This run uses the IHP SG13G2 PDK with a modified .lib file. The gates' delay, capacitance and power values were changed, so the results differ from those of the original IHP SG13G2. The other PDK files (.lef, .gds, wire RC) are unchanged.

### src/rtl/game_pkg.sv
// Shared types for the 2048-style move sequencer: tile/line/board layout,
// move directions, sequencer states and line gather/scatter helpers.
package game_pkg;

  localparam int TILE_W = 12;

  typedef logic [TILE_W-1:0] tile_t;
  typedef tile_t [3:0]       line_t;   // element 0 is the edge tiles slide toward
  typedef line_t [3:0]       board_t;  // board[row][col]

  typedef enum logic [1:0] {
    DIR_UP    = 2'b00,
    DIR_DOWN  = 2'b01,
    DIR_LEFT  = 2'b10,
    DIR_RIGHT = 2'b11
  } dir_t;

  typedef enum logic [2:0] {
    ST_IDLE  = 3'd0,
    ST_MOVE  = 3'd1,
    ST_SPAWN = 3'd2,
    ST_CHECK = 3'd3,
    ST_DONE  = 3'd4
  } seq_state_t;

  // Gather line k so that element 0 sits on the edge the move pushes toward.
  function automatic line_t get_line(board_t b, dir_t d, logic [1:0] k);
    line_t      l;
    logic [1:0] jj;
    l = '0;
    for (int j = 0; j < 4; j++) begin
      jj = 2'(j);
      case (d)
        DIR_LEFT:  l[j] = b[k][jj];
        DIR_RIGHT: l[j] = b[k][~jj];
        DIR_UP:    l[j] = b[jj][k];
        default:   l[j] = b[~jj][k];
      endcase
    end
    return l;
  endfunction

  function automatic board_t put_line(board_t b, dir_t d, logic [1:0] k, line_t l);
    board_t     r;
    logic [1:0] jj;
    r = b;
    for (int j = 0; j < 4; j++) begin
      jj = 2'(j);
      case (d)
        DIR_LEFT:  r[k][jj]  = l[j];
        DIR_RIGHT: r[k][~jj] = l[j];
        DIR_UP:    r[jj][k]  = l[j];
        default:   r[~jj][k] = l[j];
      endcase
    end
    return r;
  endfunction

endpackage

### src/rtl/line_merge.sv
// Combinational slide of one 4-tile line: compress, merge equal neighbours
// once from element 0, compress again. Reports change and total merged value.
module line_merge
  import game_pkg::*;
(
  input  line_t       line_in,
  output line_t       line_out,
  output logic        changed,
  output logic [12:0] merge_total
);

  line_t       packed_in;
  line_t       merged;
  logic [2:0]  k_a;
  logic [2:0]  k_b;
  logic        skip;
  logic [12:0] sum13;

  always_comb begin
    packed_in   = '0;
    merged      = '0;
    line_out    = '0;
    merge_total = '0;
    k_a         = '0;
    k_b         = '0;
    skip        = 1'b0;
    sum13       = '0;

    for (int i = 0; i < 4; i++) begin
      if (line_in[i] != '0) begin
        packed_in[k_a[1:0]] = line_in[i];
        k_a = k_a + 3'd1;
      end
    end

    // A tile produced by a merge is never merged again in the same move.
    merged = packed_in;
    for (int i = 0; i < 3; i++) begin
      if (skip) begin
        skip = 1'b0;
      end else if (merged[i] != '0 && merged[i] == merged[i+1]) begin
        sum13       = {1'b0, merged[i]} + {1'b0, merged[i+1]};
        merged[i]   = sum13[12] ? 12'hFFF : sum13[11:0];
        merged[i+1] = '0;
        merge_total = merge_total + {1'b0, merged[i]};
        skip        = 1'b1;
      end
    end

    for (int i = 0; i < 4; i++) begin
      if (merged[i] != '0) begin
        line_out[k_b[1:0]] = merged[i];
        k_b = k_b + 3'd1;
      end
    end

    changed = (line_out != line_in);
  end

endmodule

### src/rtl/move_sequencer.sv
// 4x4 tile-game move sequencer: slides one line per cycle, spawns a tile via
// LFSR scan, then checks win/lose. Define GAME_SCORE_EN to add the score output.
module move_sequencer
  import game_pkg::*;
#(
  parameter logic [11:0] WIN_VALUE = 12'd2048,
  parameter logic [7:0]  LFSR_SEED = 8'hB4
) (
  input  logic       clk,
  input  logic       rst,
  input  board_t     init_matrix,
  input  logic       move_valid,
  input  logic [1:0] move_dir,
  output logic       move_ready,
  output board_t     matrix_q,
  output logic       busy,
  output logic       move_done,
  output logic       win,
  output logic       lose,
`ifdef GAME_SCORE_EN
  output logic [15:0] score,
`endif
  output seq_state_t state_dbg
);

  // Handshake: a move is taken on the rising edge where move_valid && move_ready;
  // move_ready is high only in IDLE with no game-over; other requests are dropped.

  seq_state_t  state, state_next;
  dir_t        dir_q;
  logic [1:0]  line_idx;
  logic        changed_q;
  logic [7:0]  lfsr;
  logic [7:0]  lfsr_next;
  logic [3:0]  scan_idx;
  logic [3:0]  scan_cnt;
  logic        accept;

  line_t       cur_line;
  line_t       new_line;
  logic        line_chg;
  logic [12:0] line_sum;

  logic        spawn_hit;
  logic        any_win;
  logic        any_zero;
  logic        any_pair;

  line_merge u_line_merge (
    .line_in     (cur_line),
    .line_out    (new_line),
    .changed     (line_chg),
    .merge_total (line_sum)
  );

  always_comb begin
    cur_line   = get_line(matrix_q, dir_q, line_idx);
    lfsr_next  = {lfsr[6:0], lfsr[7] ^ lfsr[5] ^ lfsr[4] ^ lfsr[3]};
    move_ready = (state == ST_IDLE) && !win && !lose;
    accept     = move_valid && move_ready;
    busy       = (state != ST_IDLE);
    move_done  = (state == ST_DONE);
    state_dbg  = state;
    spawn_hit  = (matrix_q[scan_idx[3:2]][scan_idx[1:0]] == '0);
  end

  always_comb begin
    any_win  = 1'b0;
    any_zero = 1'b0;
    any_pair = 1'b0;
    for (int r = 0; r < 4; r++) begin
      for (int c = 0; c < 4; c++) begin
        if (matrix_q[r][c] == WIN_VALUE) any_win = 1'b1;
        if (matrix_q[r][c] == '0) any_zero = 1'b1;
        if (c < 3 && matrix_q[r][c] == matrix_q[r][c+1]) any_pair = 1'b1;
        if (r < 3 && matrix_q[r][c] == matrix_q[r+1][c]) any_pair = 1'b1;
      end
    end
  end

  always_comb begin
    state_next = state;
    case (state)
      ST_IDLE:  if (accept) state_next = ST_MOVE;
      ST_MOVE:  if (line_idx == 2'd3) state_next = (changed_q || line_chg) ? ST_SPAWN : ST_CHECK;
      // The scan-count bound only matters if a full board somehow reaches SPAWN.
      ST_SPAWN: if (spawn_hit || scan_cnt == 4'd15) state_next = ST_CHECK;
      ST_CHECK: state_next = ST_DONE;
      ST_DONE:  state_next = ST_IDLE;
      default:  state_next = ST_IDLE;
    endcase
  end

  always_ff @(posedge clk) begin
    if (rst) state <= ST_IDLE;
    else     state <= state_next;
  end

  always_ff @(posedge clk) begin
    if (rst) begin
      matrix_q  <= init_matrix;
      lfsr      <= LFSR_SEED;
      dir_q     <= DIR_UP;
      line_idx  <= '0;
      changed_q <= 1'b0;
      scan_idx  <= '0;
      scan_cnt  <= '0;
      win       <= 1'b0;
      lose      <= 1'b0;
    end else begin
      lfsr <= lfsr_next;
      case (state)
        ST_IDLE: begin
          if (accept) begin
            dir_q     <= dir_t'(move_dir);
            line_idx  <= '0;
            changed_q <= 1'b0;
          end
        end
        ST_MOVE: begin
          matrix_q  <= put_line(matrix_q, dir_q, line_idx, new_line);
          changed_q <= changed_q | line_chg;
          line_idx  <= line_idx + 2'd1;
          scan_idx  <= lfsr[3:0];
          scan_cnt  <= '0;
        end
        ST_SPAWN: begin
          if (spawn_hit) begin
            matrix_q[scan_idx[3:2]][scan_idx[1:0]] <= (lfsr[7:4] == 4'd0) ? 12'd4 : 12'd2;
          end else begin
            scan_idx <= scan_idx + 4'd1;
            scan_cnt <= scan_cnt + 4'd1;
          end
        end
        ST_CHECK: begin
          if (any_win)                    win  <= 1'b1;
          else if (!any_zero && !any_pair) lose <= 1'b1;
        end
        default: ;
      endcase
    end
  end

`ifdef GAME_SCORE_EN
  logic [16:0] score_sum;
  assign score_sum = {1'b0, score} + {4'd0, line_sum};

  always_ff @(posedge clk) begin
    if (rst)                   score <= '0;
    else if (state == ST_MOVE) score <= score_sum[16] ? 16'hFFFF : score_sum[15:0];
  end
`endif

endmodule

### config.mk
export PLATFORM = ihp-sg13g2
export DESIGN_NAME = move_sequencer
export DESIGN_NICKNAME = d
export VERILOG_FILES = /design/src/rtl/game_pkg.sv /design/src/rtl/line_merge.sv /design/src/rtl/move_sequencer.sv
export SDC_FILE = /design/constraint.sdc
export NUM_CORES = 2
export LEC_CHECK = 0
export BUFFER_PORTS_ARGS = -buffer_cell sg13g2_buf_2
export CAP_MARGIN = 20
export CORE_ASPECT_RATIO = 0.8
export CORE_MARGIN = 20
export CORE_UTILIZATION = 50
export DETAILED_ROUTE_END_ITERATION = 10
export LIB_FILES = /design/modified/sg13g2_stdcell_typ_1p20V_25C.lib
export PLACE_DENSITY = 0.81
export SYNTH_ARGS = -nofsm -noshare
export SYNTH_HDL_FRONTEND = slang
export SYNTH_SLANG_ARGS = --single-unit
### constraint.sdc
create_clock -name clk -period 6.1 [get_ports clk]
set_input_delay 0 -clock clk [delete_from_list [all_inputs] [get_ports clk]]
set_output_delay 0 -clock clk [all_outputs]
set_load 0.02 [all_outputs]
### ihp-sg13g2_excerpts/config.mk
# Excerpt of ihp-sg13g2/config.mk
# A value set with ?= is a default, which the design's own settings replace.
export DONT_USE_CELLS += \
sg13g2_lgcp_1 \
sg13g2_sighold \
sg13g2_slgcp_1 \
sg13g2_dfrbp_2
export MIN_ROUTING_LAYER    ?= Metal2
export MAX_ROUTING_LAYER    ?= Metal5
### ihp-sg13g2_excerpts/tech.lef
# Excerpt of ihp-sg13g2/lef/sg13g2_tech.lef
LAYER Metal2
  TYPE ROUTING ;
  DIRECTION VERTICAL ;
  PITCH 0.48 ;
  WIDTH 0.20 ;
END Metal2
LAYER Metal3
  TYPE ROUTING ;
  DIRECTION HORIZONTAL ;
  PITCH 0.42 ;
  WIDTH 0.20 ;
END Metal3
LAYER Metal4
  TYPE ROUTING ;
  DIRECTION VERTICAL ;
  PITCH 0.48 ;
  WIDTH 0.20 ;
END Metal4
LAYER Metal5
  TYPE ROUTING ;
  DIRECTION HORIZONTAL ;
  PITCH 0.42 ;
  WIDTH 0.20 ;
END Metal5
# Excerpt of ihp-sg13g2/lef/sg13g2_stdcell.lef
SITE CoreSite
  CLASS CORE ;
  SIZE 0.48 BY 3.78 ;
END CoreSite
### ihp-sg13g2_excerpts/setRC.tcl
# Excerpt of ihp-sg13g2/setRC.tcl
# kohm/um and pF/um, for estimates until the routed wires are extracted.
set_layer_rc -layer Metal2 -resistance 2.53519E-03 -capacitance 1.69121E-04
set_layer_rc -layer Metal3 -resistance 1.54329E-03 -capacitance 1.82832E-04
set_layer_rc -layer Metal4 -resistance 6.31424E-04 -capacitance 1.66454E-04
set_layer_rc -layer Metal5 -resistance 6.84051E-04 -capacitance 8.57431E-05
set_wire_rc -signal -resistance 2.07259E-03 -capacitance 1.73072E-04
set_wire_rc -clock -resistance 2.48603E-03 -capacitance 1.44812E-04
### ihp-sg13g2_excerpts/modified/cells.lib
/* modified .lib: these are not the original PDK's values */
/* An excerpt, not the whole library; the values are the modified ones that the flow read. Cells:
   for some kinds of gate, the type with the most total area after synthesis. Some cells of the
   worst setup path after layout are included. Some of that path's arcs have their delay table, with
   only the index points near the path's slews and loads. Of an arc's conditions, only those that
   set its delay on the path are kept. Further tables are examples, with their first few index
   points only. Other cells, attributes and tables are omitted. */
/* /design/modified/sg13g2_stdcell_typ_1p20V_25C.lib (modified) */
library (sg13g2_stdcell_typ_1p20V_25C) {
  delay_model : table_lookup;
  capacitive_load_unit (1,pf);
  leakage_power_unit : "1pW";
  time_unit : "1ns";
  voltage_unit : "1V";
  nom_voltage : 1.2;
  power_lut_template (POWER_7x7ds1) {
    variable_1 : input_transition_time;
    variable_2 : total_output_net_capacitance;
  }
  lu_table_template (TIMING_DELAY_7x7ds1) {
    variable_1 : input_net_transition;
    variable_2 : total_output_net_capacitance;
  }
  power_lut_template (passive_POWER_7x1ds1) {
    variable_1 : input_transition_time;
  }
  cell (sg13g2_a22oi_1) {
    area : 10.8486;
    cell_leakage_power : 170.804;
    pin (Y) {
      direction : "output";
      function : "!((A1*A2)+(B1*B2))";
      timing () {
        related_pin : "B2";
        timing_sense : negative_unate;
        timing_type : combinational;
        when : "(A1 * !A2)";
        cell_fall (TIMING_DELAY_7x7ds1) {
          index_1 ("0.0186, 0.0966");
          index_2 ("0.001, 0.0234, 0.039");
          values ( \
            "0.0397931, 0.147784, 0.221418", \
            "0.0688278, 0.195982, 0.270411" \
          );
        }
      }
    }
    pin (A1) {
      direction : "input";
      capacitance : 0.00394158;
    }
    pin (A2) {
      direction : "input";
      capacitance : 0.00393153;
    }
    pin (B1) {
      direction : "input";
      capacitance : 0.00385809;
    }
    pin (B2) {
      direction : "input";
      capacitance : 0.00382955;
    }
  }
  cell (sg13g2_and2_1) {
    area : 9.072;
    cell_leakage_power : 287.605;
    pin (X) {
      direction : "output";
      function : "(A*B)";
      timing () {
        related_pin : "A";
        timing_sense : positive_unate;
        timing_type : combinational;
        cell_rise (TIMING_DELAY_7x7ds1) {
          index_1 ("0.0186, 0.0966, 0.174");
          index_2 ("0.001, 0.0234, 0.039");
          values ( \
            "0.0636456, 0.129679, 0.171634", \
            "0.0945477, 0.161515, 0.203397", \
            "0.114827, 0.182587, 0.224686" \
          );
        }
      }
    }
    pin (A) {
      direction : "input";
      capacitance : 0.0021866;
    }
    pin (B) {
      direction : "input";
      capacitance : 0.00218106;
    }
  }
  cell (sg13g2_buf_1) {
    area : 7.2576;
    cell_leakage_power : 142.309;
    pin (X) {
      direction : "output";
      function : "A";
      internal_power () {
        related_pin : "A";
        rise_power (POWER_7x7ds1) {
          index_1 ("0.0186, 0.0966");
          index_2 ("0.001, 0.0234");
          values ( \
            "0.00285721, 0.00306221", \
            "0.00272152, 0.00288955" \
          );
        }
      }
    }
    pin (A) {
      direction : "input";
      capacitance : 0.00276134;
    }
  }
  cell (sg13g2_buf_8) {
    area : 23.5872;
    pin (X) {
      direction : "output";
      function : "A";
      timing () {
        related_pin : "A";
        timing_sense : positive_unate;
        timing_type : combinational;
        cell_rise (TIMING_DELAY_7x7ds1) {
          index_1 ("0.0966, 0.174");
          index_2 ("0.001, 0.1872, 0.312");
          values ( \
            "0.100236, 0.179434, 0.226212", \
            "0.126555, 0.207854, 0.254532" \
          );
        }
      }
    }
    pin (A) {
      direction : "input";
      capacitance : 0.0104503;
    }
  }
  cell (sg13g2_dfrbpq_1) {
    area : 48.9888;
    cell_leakage_power : 730.038;
    pin (Q) {
      direction : "output";
      function : "IQ";
    }
    pin (CLK) {
      direction : "input";
      capacitance : 0.00240962;
      internal_power () {
        rise_power (passive_POWER_7x1ds1) {
          index_1 ("0.0186, 0.0966");
          values ( \
            "0.00629668, 0.00607648" \
          );
        }
      }
    }
    pin (D) {
      direction : "input";
      capacitance : 0.00123507;
    }
    pin (RESET_B) {
      direction : "input";
      capacitance : 0.00442539;
    }
    ff (IQ,IQN) {
      clear : "RESET_B'";
      clocked_on : "CLK";
      next_state : "D";
    }
  }
  cell (sg13g2_dfrbpq_2) {
    area : 50.8032;
    pin (Q) {
      direction : "output";
      function : "IQ";
      timing () {
        related_pin : "CLK";
        timing_sense : non_unate;
        timing_type : rising_edge;
        cell_rise (TIMING_DELAY_7x7ds1) {
          index_1 ("0.0186, 0.0966");
          index_2 ("0.001, 0.0468");
          values ( \
            "0.174178, 0.248815", \
            "0.213229, 0.287856" \
          );
        }
      }
    }
    pin (CLK) {
      direction : "input";
      capacitance : 0.00241778;
    }
    pin (D) {
      direction : "input";
      capacitance : 0.00123825;
    }
    pin (RESET_B) {
      direction : "input";
      capacitance : 0.00446373;
    }
    ff (IQ,IQN) {
      clear : "RESET_B'";
      clocked_on : "CLK";
      next_state : "D";
    }
  }
  cell (sg13g2_inv_1) {
    area : 5.4432;
    cell_leakage_power : 117.816;
    pin (Y) {
      direction : "output";
      function : "!(A)";
      timing () {
        related_pin : "A";
        timing_sense : negative_unate;
        timing_type : combinational;
        cell_rise (TIMING_DELAY_7x7ds1) {
          index_1 ("0.0186, 0.0966");
          index_2 ("0.001, 0.0234, 0.039");
          values ( \
            "0.0248833, 0.102725, 0.155046", \
            "0.0481984, 0.154129, 0.208534" \
          );
        }
      }
    }
    pin (A) {
      direction : "input";
      capacitance : 0.00358431;
    }
  }
  cell (sg13g2_mux2_1) {
    area : 18.144;
    cell_leakage_power : 268.51;
    pin (X) {
      direction : "output";
      function : "(!S*A0)+(S*A1)";
      timing () {
        related_pin : "S";
        timing_sense : negative_unate;
        timing_type : combinational;
        when : "(A0 * !A1)";
        cell_fall (TIMING_DELAY_7x7ds1) {
          index_1 ("0.0966, 0.174");
          index_2 ("0.001, 0.0234");
          values ( \
            "0.266588, 0.368895", \
            "0.299562, 0.401687" \
          );
        }
      }
    }
    pin (A0) {
      direction : "input";
      capacitance : 0.00261372;
    }
    pin (A1) {
      direction : "input";
      capacitance : 0.00271153;
    }
    pin (S) {
      direction : "input";
      capacitance : 0.00474729;
    }
  }
  cell (sg13g2_nand2_1) {
    area : 7.2576;
    cell_leakage_power : 133.243;
    pin (Y) {
      direction : "output";
      function : "!(A*B)";
      timing () {
        related_pin : "B";
        timing_sense : negative_unate;
        timing_type : combinational;
        cell_rise (TIMING_DELAY_7x7ds1) {
          index_1 ("0.0186, 0.0966, 0.174");
          index_2 ("0.001, 0.0234");
          values ( \
            "0.0293918, 0.100163", \
            "0.0579826, 0.148155", \
            "0.0731911, 0.186591" \
          );
        }
      }
    }
    pin (A) {
      direction : "input";
      capacitance : 0.00259734;
    }
    pin (B) {
      direction : "input";
      capacitance : 0.00268031;
    }
  }
  cell (sg13g2_nor2_1) {
    area : 7.2576;
    cell_leakage_power : 87.8989;
    pin (Y) {
      direction : "output";
      function : "!(A+B)";
    }
    pin (A) {
      direction : "input";
      capacitance : 0.00282783;
    }
    pin (B) {
      direction : "input";
      capacitance : 0.00271473;
    }
  }
  cell (sg13g2_nor3_2) {
    area : 16.3296;
    pin (Y) {
      direction : "output";
      function : "!(A+B+C)";
      timing () {
        related_pin : "A";
        timing_sense : negative_unate;
        timing_type : combinational;
        cell_rise (TIMING_DELAY_7x7ds1) {
          index_1 ("0.0186, 0.0966, 0.174");
          index_2 ("0.001, 0.0468");
          values ( \
            "0.105429, 0.414515", \
            "0.143285, 0.455825", \
            "0.16576, 0.488648" \
          );
        }
      }
    }
    pin (A) {
      direction : "input";
      capacitance : 0.00535651;
    }
    pin (B) {
      direction : "input";
      capacitance : 0.00534917;
    }
    pin (C) {
      direction : "input";
      capacitance : 0.00518182;
    }
  }
  cell (sg13g2_o21ai_1) {
    area : 9.072;
    cell_leakage_power : 246.948;
    pin (Y) {
      direction : "output";
      function : "!((A1+A2)*B1)";
      timing () {
        related_pin : "A2";
        timing_sense : negative_unate;
        timing_type : combinational;
        cell_rise (TIMING_DELAY_7x7ds1) {
          index_1 ("0.0186, 0.0966");
          index_2 ("0.001, 0.0234, 0.039");
          values ( \
            "0.0754441, 0.27911, 0.417619", \
            "0.113388, 0.32507, 0.464034" \
          );
        }
      }
      internal_power () {
        related_pin : "B1";
        rise_power (POWER_7x7ds1) {
          index_1 ("0.0186, 0.0966, 0.174");
          index_2 ("0.001, 0.0234");
          values ( \
            "0.00150174, 0.00195714", \
            "0.00136574, 0.00174785", \
            "0.00149723, 0.00161957" \
          );
        }
      }
    }
    pin (A1) {
      direction : "input";
      capacitance : 0.00330412;
    }
    pin (A2) {
      direction : "input";
      capacitance : 0.00327379;
    }
    pin (B1) {
      direction : "input";
      capacitance : 0.00314544;
    }
  }
  cell (sg13g2_or2_1) {
    area : 9.072;
    cell_leakage_power : 255.067;
    pin (X) {
      direction : "output";
      function : "(A+B)";
    }
    pin (A) {
      direction : "input";
      capacitance : 0.00269094;
    }
    pin (B) {
      direction : "input";
      capacitance : 0.00250386;
    }
  }
  cell (sg13g2_or4_1) {
    area : 14.5152;
    pin (X) {
      direction : "output";
      function : "(A+B+C+D)";
      timing () {
        related_pin : "D";
        timing_sense : positive_unate;
        timing_type : combinational;
        cell_fall (TIMING_DELAY_7x7ds1) {
          index_1 ("0.0966, 0.174");
          index_2 ("0.001, 0.0234");
          values ( \
            "0.204888, 0.311992", \
            "0.234374, 0.341968" \
          );
        }
      }
    }
    pin (A) {
      direction : "input";
      capacitance : 0.00282076;
    }
    pin (B) {
      direction : "input";
      capacitance : 0.00272189;
    }
    pin (C) {
      direction : "input";
      capacitance : 0.00268619;
    }
    pin (D) {
      direction : "input";
      capacitance : 0.0025967;
    }
  }
  cell (sg13g2_tiehi) {
    area : 7.2576;
    cell_leakage_power : 119.616;
    pin (L_HI) {
      direction : "output";
      function : "1";
    }
  }
  cell (sg13g2_xnor2_1) {
    area : 14.5152;
    cell_leakage_power : 255.145;
    pin (Y) {
      direction : "output";
      function : "!(A^B)";
      timing () {
        related_pin : "A";
        timing_sense : non_unate;
        timing_type : combinational;
        cell_fall (TIMING_DELAY_7x7ds1) {
          index_1 ("0.0966, 0.174, 0.3294");
          index_2 ("0.001, 0.0234");
          values ( \
            "0.126537, 0.296074", \
            "0.157345, 0.348347", \
            "0.199888, 0.434884" \
          );
        }
      }
    }
    pin (A) {
      direction : "input";
      capacitance : 0.00663371;
    }
    pin (B) {
      direction : "input";
      capacitance : 0.00600421;
    }
  }
}
The following results are with the modified .lib, not the original.
; ---- Use of the excerpt's cells after synthesis
[synth_cells_by_type]
columns = cell_type, count, area_um2
row1 = dfrbpq_1, 218, 10679.6
row2 = o21ai_1, 542, 4917.0
row3 = buf_1, 561, 4071.5
row4 = a22oi_1, 320, 3471.6
row5 = nand2_1, 449, 3258.7
row6 = mux2_1, 178, 3229.6
row7 = nor2_1, 387, 2808.7
row8 = xnor2_1, 180, 2612.7
row9 = and2_1, 122, 1106.8
row10 = inv_1, 155, 843.7
row11 = buf_8, 32, 754.8
row12 = or2_1, 47, 426.4
row13 = or4_1, 17, 246.8
row14 = nor3_2, 7, 114.3
row15 = tiehi, 1, 7.3
row16 = types not in the excerpt (26), 1766, 20214.2
row17 = all cells, 4982, 58763.6

; ---- Slew, load and delay along the final worst setup path
; With extracted wires. A load is pins plus wire; the timer also models wire resistance, so a delay can differ from the table's value at that load.
[layout_launch]
path_kind = register -> register
launch_clk_at_ns = 0.3138
[layout_path_arcs]
columns = cell_type, arc, edges, input_wire_delay_ns, input_transition_ns, fanout, load_cap_pF, cell_delay_ns
row1 = dfrbpq_2, CLK->Q, rise->rise, 0.0000, 0.0352, 5, 0.0410, 0.2473
row2 = buf_8, A->X, rise->rise, 0.0004, 0.0967, 8, 0.0618, 0.1252
row3 = buf_2, A->X, rise->rise, 0.0025, 0.0485, 8, 0.0493, 0.1543
row4 = mux2_1, S->X, rise->fall, 0.0006, 0.1147, 2, 0.0117, 0.3230
row5 = a22oi_1, B1->Y, fall->rise, 0.0001, 0.1013, 1, 0.0052, 0.1320
row6 = o21ai_1, B1->Y, rise->fall, 0.0000, 0.1056, 2, 0.0100, 0.1277
row7 = or4_1, D->X, fall->fall, 0.0001, 0.1161, 1, 0.0163, 0.2855
row8 = mux2_1, A0->X, fall->fall, 0.0004, 0.1059, 2, 0.0084, 0.2427
row9 = buf_2, A->X, fall->fall, 0.0000, 0.0778, 2, 0.0117, 0.1104
row10 = nor3_2, A->Y, fall->rise, 0.0001, 0.0341, 2, 0.0183, 0.2298
row11 = xnor2_1, A->Y, rise->fall, 0.0004, 0.2192, 1, 0.0058, 0.2134
row12 = buf_4, A->X, fall->fall, 0.0000, 0.1180, 8, 0.0535, 0.1534
row13 = (+16 left out), n/a, n/a, n/a, n/a, n/a, n/a, n/a
row14 = o21ai_1, B1->Y, fall->rise, 0.0001, 0.1409, 3, 0.0224, 0.2096
row15 = buf_1, A->X, rise->rise, 0.0006, 0.3202, 1, 0.0101, 0.1704
row16 = o21ai_1, A1->Y, rise->fall, 0.0002, 0.0614, 1, 0.0109, 0.1354
row17 = buf_2, A->X, fall->fall, 0.0002, 0.1065, 2, 0.0232, 0.1399
row18 = buf_8, A->X, fall->fall, 0.0005, 0.0526, 2, 0.0400, 0.0991
row19 = mux2_2, A1->X, fall->fall, 0.0014, 0.0327, 2, 0.0271, 0.2684
row20 = buf_2, A->X, fall->fall, 0.0007, 0.1132, 2, 0.0160, 0.1317
row21 = o21ai_1, A2->Y, fall->rise, 0.0004, 0.0417, 1, 0.0042, 0.1161
row22 = buf_2, A->X, rise->rise, 0.0000, 0.1232, 1, 0.0325, 0.1612
row23 = a21oi_1, A2->Y, rise->fall, 0.0011, 0.0827, 1, 0.0039, 0.0927
row24 = nand2_1, B->Y, fall->rise, 0.0000, 0.0725, 1, 0.0058, 0.0671
row25 = a22oi_1, B2->Y, rise->fall, 0.0001, 0.0835, 1, 0.0026, 0.0726
[layout_capture]
t_arrival_ns = 7.0492
t_required_ns = 6.2705
setup_slack_ns = -0.7788

The following results are with the modified .lib, not the original.
==> summary.md <==
| Metric | Value |
|---|---|
| Initial DRC Count | 9726 |
| # Taps | 0 |
| Avg WL per Cell | 48.7 um |
| Mapped Area | 0.0588 mm2 |
| Status | finished, violations left |
| Arrival time worst endpoint | 7.05 ns |
| Max incr delay on CP | 0.36 ns |
| Seq/Total Area, Yosys | 0.182 |
| Reg area | 0.0107 mm2 |
| Post-synth top cells | buf_1, o21ai_1, nand2_1 |
| Leakage | 5.75 uW |
| Count leader, synth | buf_1 |
| DP HPWL | 255000 um |
| Via count | 53100 |
| Vias in the first global route | 45900 |
| First-pass GRT wire length | 409000 um |
| Fmax | 145 MHz |
| Required @ worst endpoint | 6.27 ns |
| Most used DFF post-synth | dfrbpq_1 |
| Final wirelength | 313000 um |
| Share of cells above drive strength 1 | 0.161 |
| Startpoint types | flop |
| Clock buffer depth | 3 |
| Max H-tree Level | 2 |
| Die height | 347 um |
| Syn-to-layout area delta | 26.4% |
| Clock-pin slew on the worst setup and hold paths | 0.04 ns |
| Critical path's most frequent cell | buf_2 |
| Drt drc | 0 |
| Worst skew pair latency | 0.32 ns |
| Fin. Hold Viols | 0 |
| Final Cycle Share | 1.13 |
| Final Max Tran Viols | 0 |
| GP Congestion | 0.870 |
| Max Clock Skew | 0.0161 ns |
| # setup viols final | 193 |
| CTS tree | done |
| #FFs+latches synth | 218 |
| Warnings from Yosys | 1 |
| Dpl cells | 6115 |
| Fill count | 5787 |
| TNS Setup | -65.23 ns |
| Die Area | 0.147 mm2 |
| Initial Utilization | 0.507 |
| CP max stage cell | xor2_1 |
| Multi-input logic area | 0.0411 mm2 |
| Synth area leaders | dfrbpq_1, o21ai_1, buf_1 |
| Final net count | 6631 |
| CP endpoint kind | flop |
| Router iterations before antenna repair | 9 |
| Final ANT Viol Nets | 0 |
| Largest net degree at the start of global routing | 9 |
| Initial antenna violation count | 0 |
| Unrepaired setup endpoints after global routing | yes |
| Total GRT Usage | 0.256 |
| CTS Buf Count | 33 |
| Pwr/cell area | 111 mW/mm2 |
| Maximum fanout along the worst path | 8 |
| Failing checks | setup timing |
| Slew @ Worst Pin | 1.15 ns |
| Ports | 397 |
| Mean Syn Cell Area | 11.8 um2 |
| Setup CP Type | reg -> reg |
| Max-fanout violation count | 0 |
| Clock Root Buffer | buf_16 |
| Yosys top cell area share | 0.182 |
| Rows | 80 |
| Distinct cells, synth | 41 |
| Die width | 423 um |
| Syn Inst Count | 4982 |
| Fin cells | 6433 |
| Number of I/O port buffers | 396 |
| Final min period | 6.88 ns |
| Min-delay worst type | in -> reg |
| Total gr overflow | 0 |
| # diodes | 0 |
| Max cap viols | 0 |
| Via density | 8.25 |
| Slew Limit Headroom | 0.541 |
| CTS Sinks | 218 |
| Max VDD drop | 0.00408 V |
| Final worst slack | -0.779 ns |
| CORE AREA | 0.116 mm2 |
| Top cell type by total area after synthesis | dfrbpq_1 |
[worst max-delay path, delay by kind of cell, from the launching register on]
family                 cells  cell delay (ns)
AND/OR/NAND/NOR            8             1.54
AO/OA/AOI/OAI             10             1.36
XOR/XNOR                   2             0.57
flip-flops                 1             0.25
multiplexers               3             0.83
buffers and inverters     16             2.16
[path summary, 6_finish.rpt]
check | cells after the start | to | from | slack (ns)
worst max register to register | 39 | matrix_q[31] | line_idx[1] | -0.78
worst min register to register | 1 | lfsr[7] | lfsr[6] | 0.33
worst min-delay path | 3 | matrix_q[42] | init_matrix[42] | 0.03
worst max-delay path | 39 | matrix_q[31] | line_idx[1] | -0.78
[metal layers]
layer / routed length (um) / track usage / up-vias
Metal1: - / - / 20400
Metal3: 118000 / 0.397 / 7741
Metal4: 63100 / 0.0886 / 2723
Metal5: 42700 / 0.0928 / -
Metal2: 89300 / 0.446 / 22200
[stage by stage]
step	setup slack (ns)	cell area [um2]	utilization	total power [uW]	hold WS, ns
4_1_cts	-0.118	71500	0.617	7380	0.000730
5_1_grt	-0.851	74300	0.641	8200	0.00253
6_report	-0.779	74300	0.641	8240	0.0302
3_5_place_dp	-0.662	67600	0.584	6390	0.221
2_1_floorplan	0.425	60400	-	4200	0.121
3_3_place_gp	-0.340	67600	0.584	6290	0.218
[flip-flops by register name, indices dropped and copies added (netlist names)]
name / count
matrix_q: 192
dir_q: 2
lose: 1
changed_q: 1
scan_idx: 4
line_idx: 2
lfsr: 8
state_dbg: 3
win: 1
scan_cnt: 4
[where the power goes]
| part | total [uW] | switching [uW] | internal [uW] |
|---|---|---|---|
| registers | 1660 | 398 | 1260 |
| logic | 5650 | 4050 | 1590 |
| clock network | 927 | 528 | 395 |
| total | 8240 | 4980 | 3250 |
[cell families (layout without fill, tap and decap cells)]
family	after synthesis	count (layout)	share of synthesized area
flops	218	218	0.182
mux	189	189	0.0621
other cells	1	218	0.000124
compound gates	1514	1514	0.271
xor+xnor	337	337	0.0832
buf+inv	963	2197	0.135
simple gates	1760	1760	0.266
[cell usage in the layout (no fill, tap or decap), types with 97 or more instances in the layout]
cell,synthesis,final
dlygate4sd3_1,0,97
buf_2,157,601
a221oi_1,227,227
a21oi_1,322,296
xnor2_1,180,180
a22oi_1,320,320
nor3_1,160,121
mux2_1,178,161
inv_1,155,148
o21ai_1,542,542
nor2_1,387,354
buf_1,561,1164
dfrbpq_1,218,215
nor4_1,116,99
nand3_1,102,102
and2_1,122,120
tiehi,1,218
nand2_1,449,423
xor2_1,157,157
nand4_1,105,105
[repair_timing]
action                                 in CTS  in global routing
setup buffers                              63                138
endpoints found under the hold margin      95                  2
hold buffers                               95                  2
gates resized for setup                    68                321
pin swaps                                  57                232
setup endpoints to repair                 187                194
[final cells by class]
type	instances	area share
multi-input cells	3800	0.553
repair buffers	2006	0.250
flip-flops and latches	218	0.144
tie cells	218	0.0213
clock buffers	33	0.0201
inverters	157	0.0119
clock inverters	1	0.000147
Note: power is estimated with default switching activity, not from simulation.
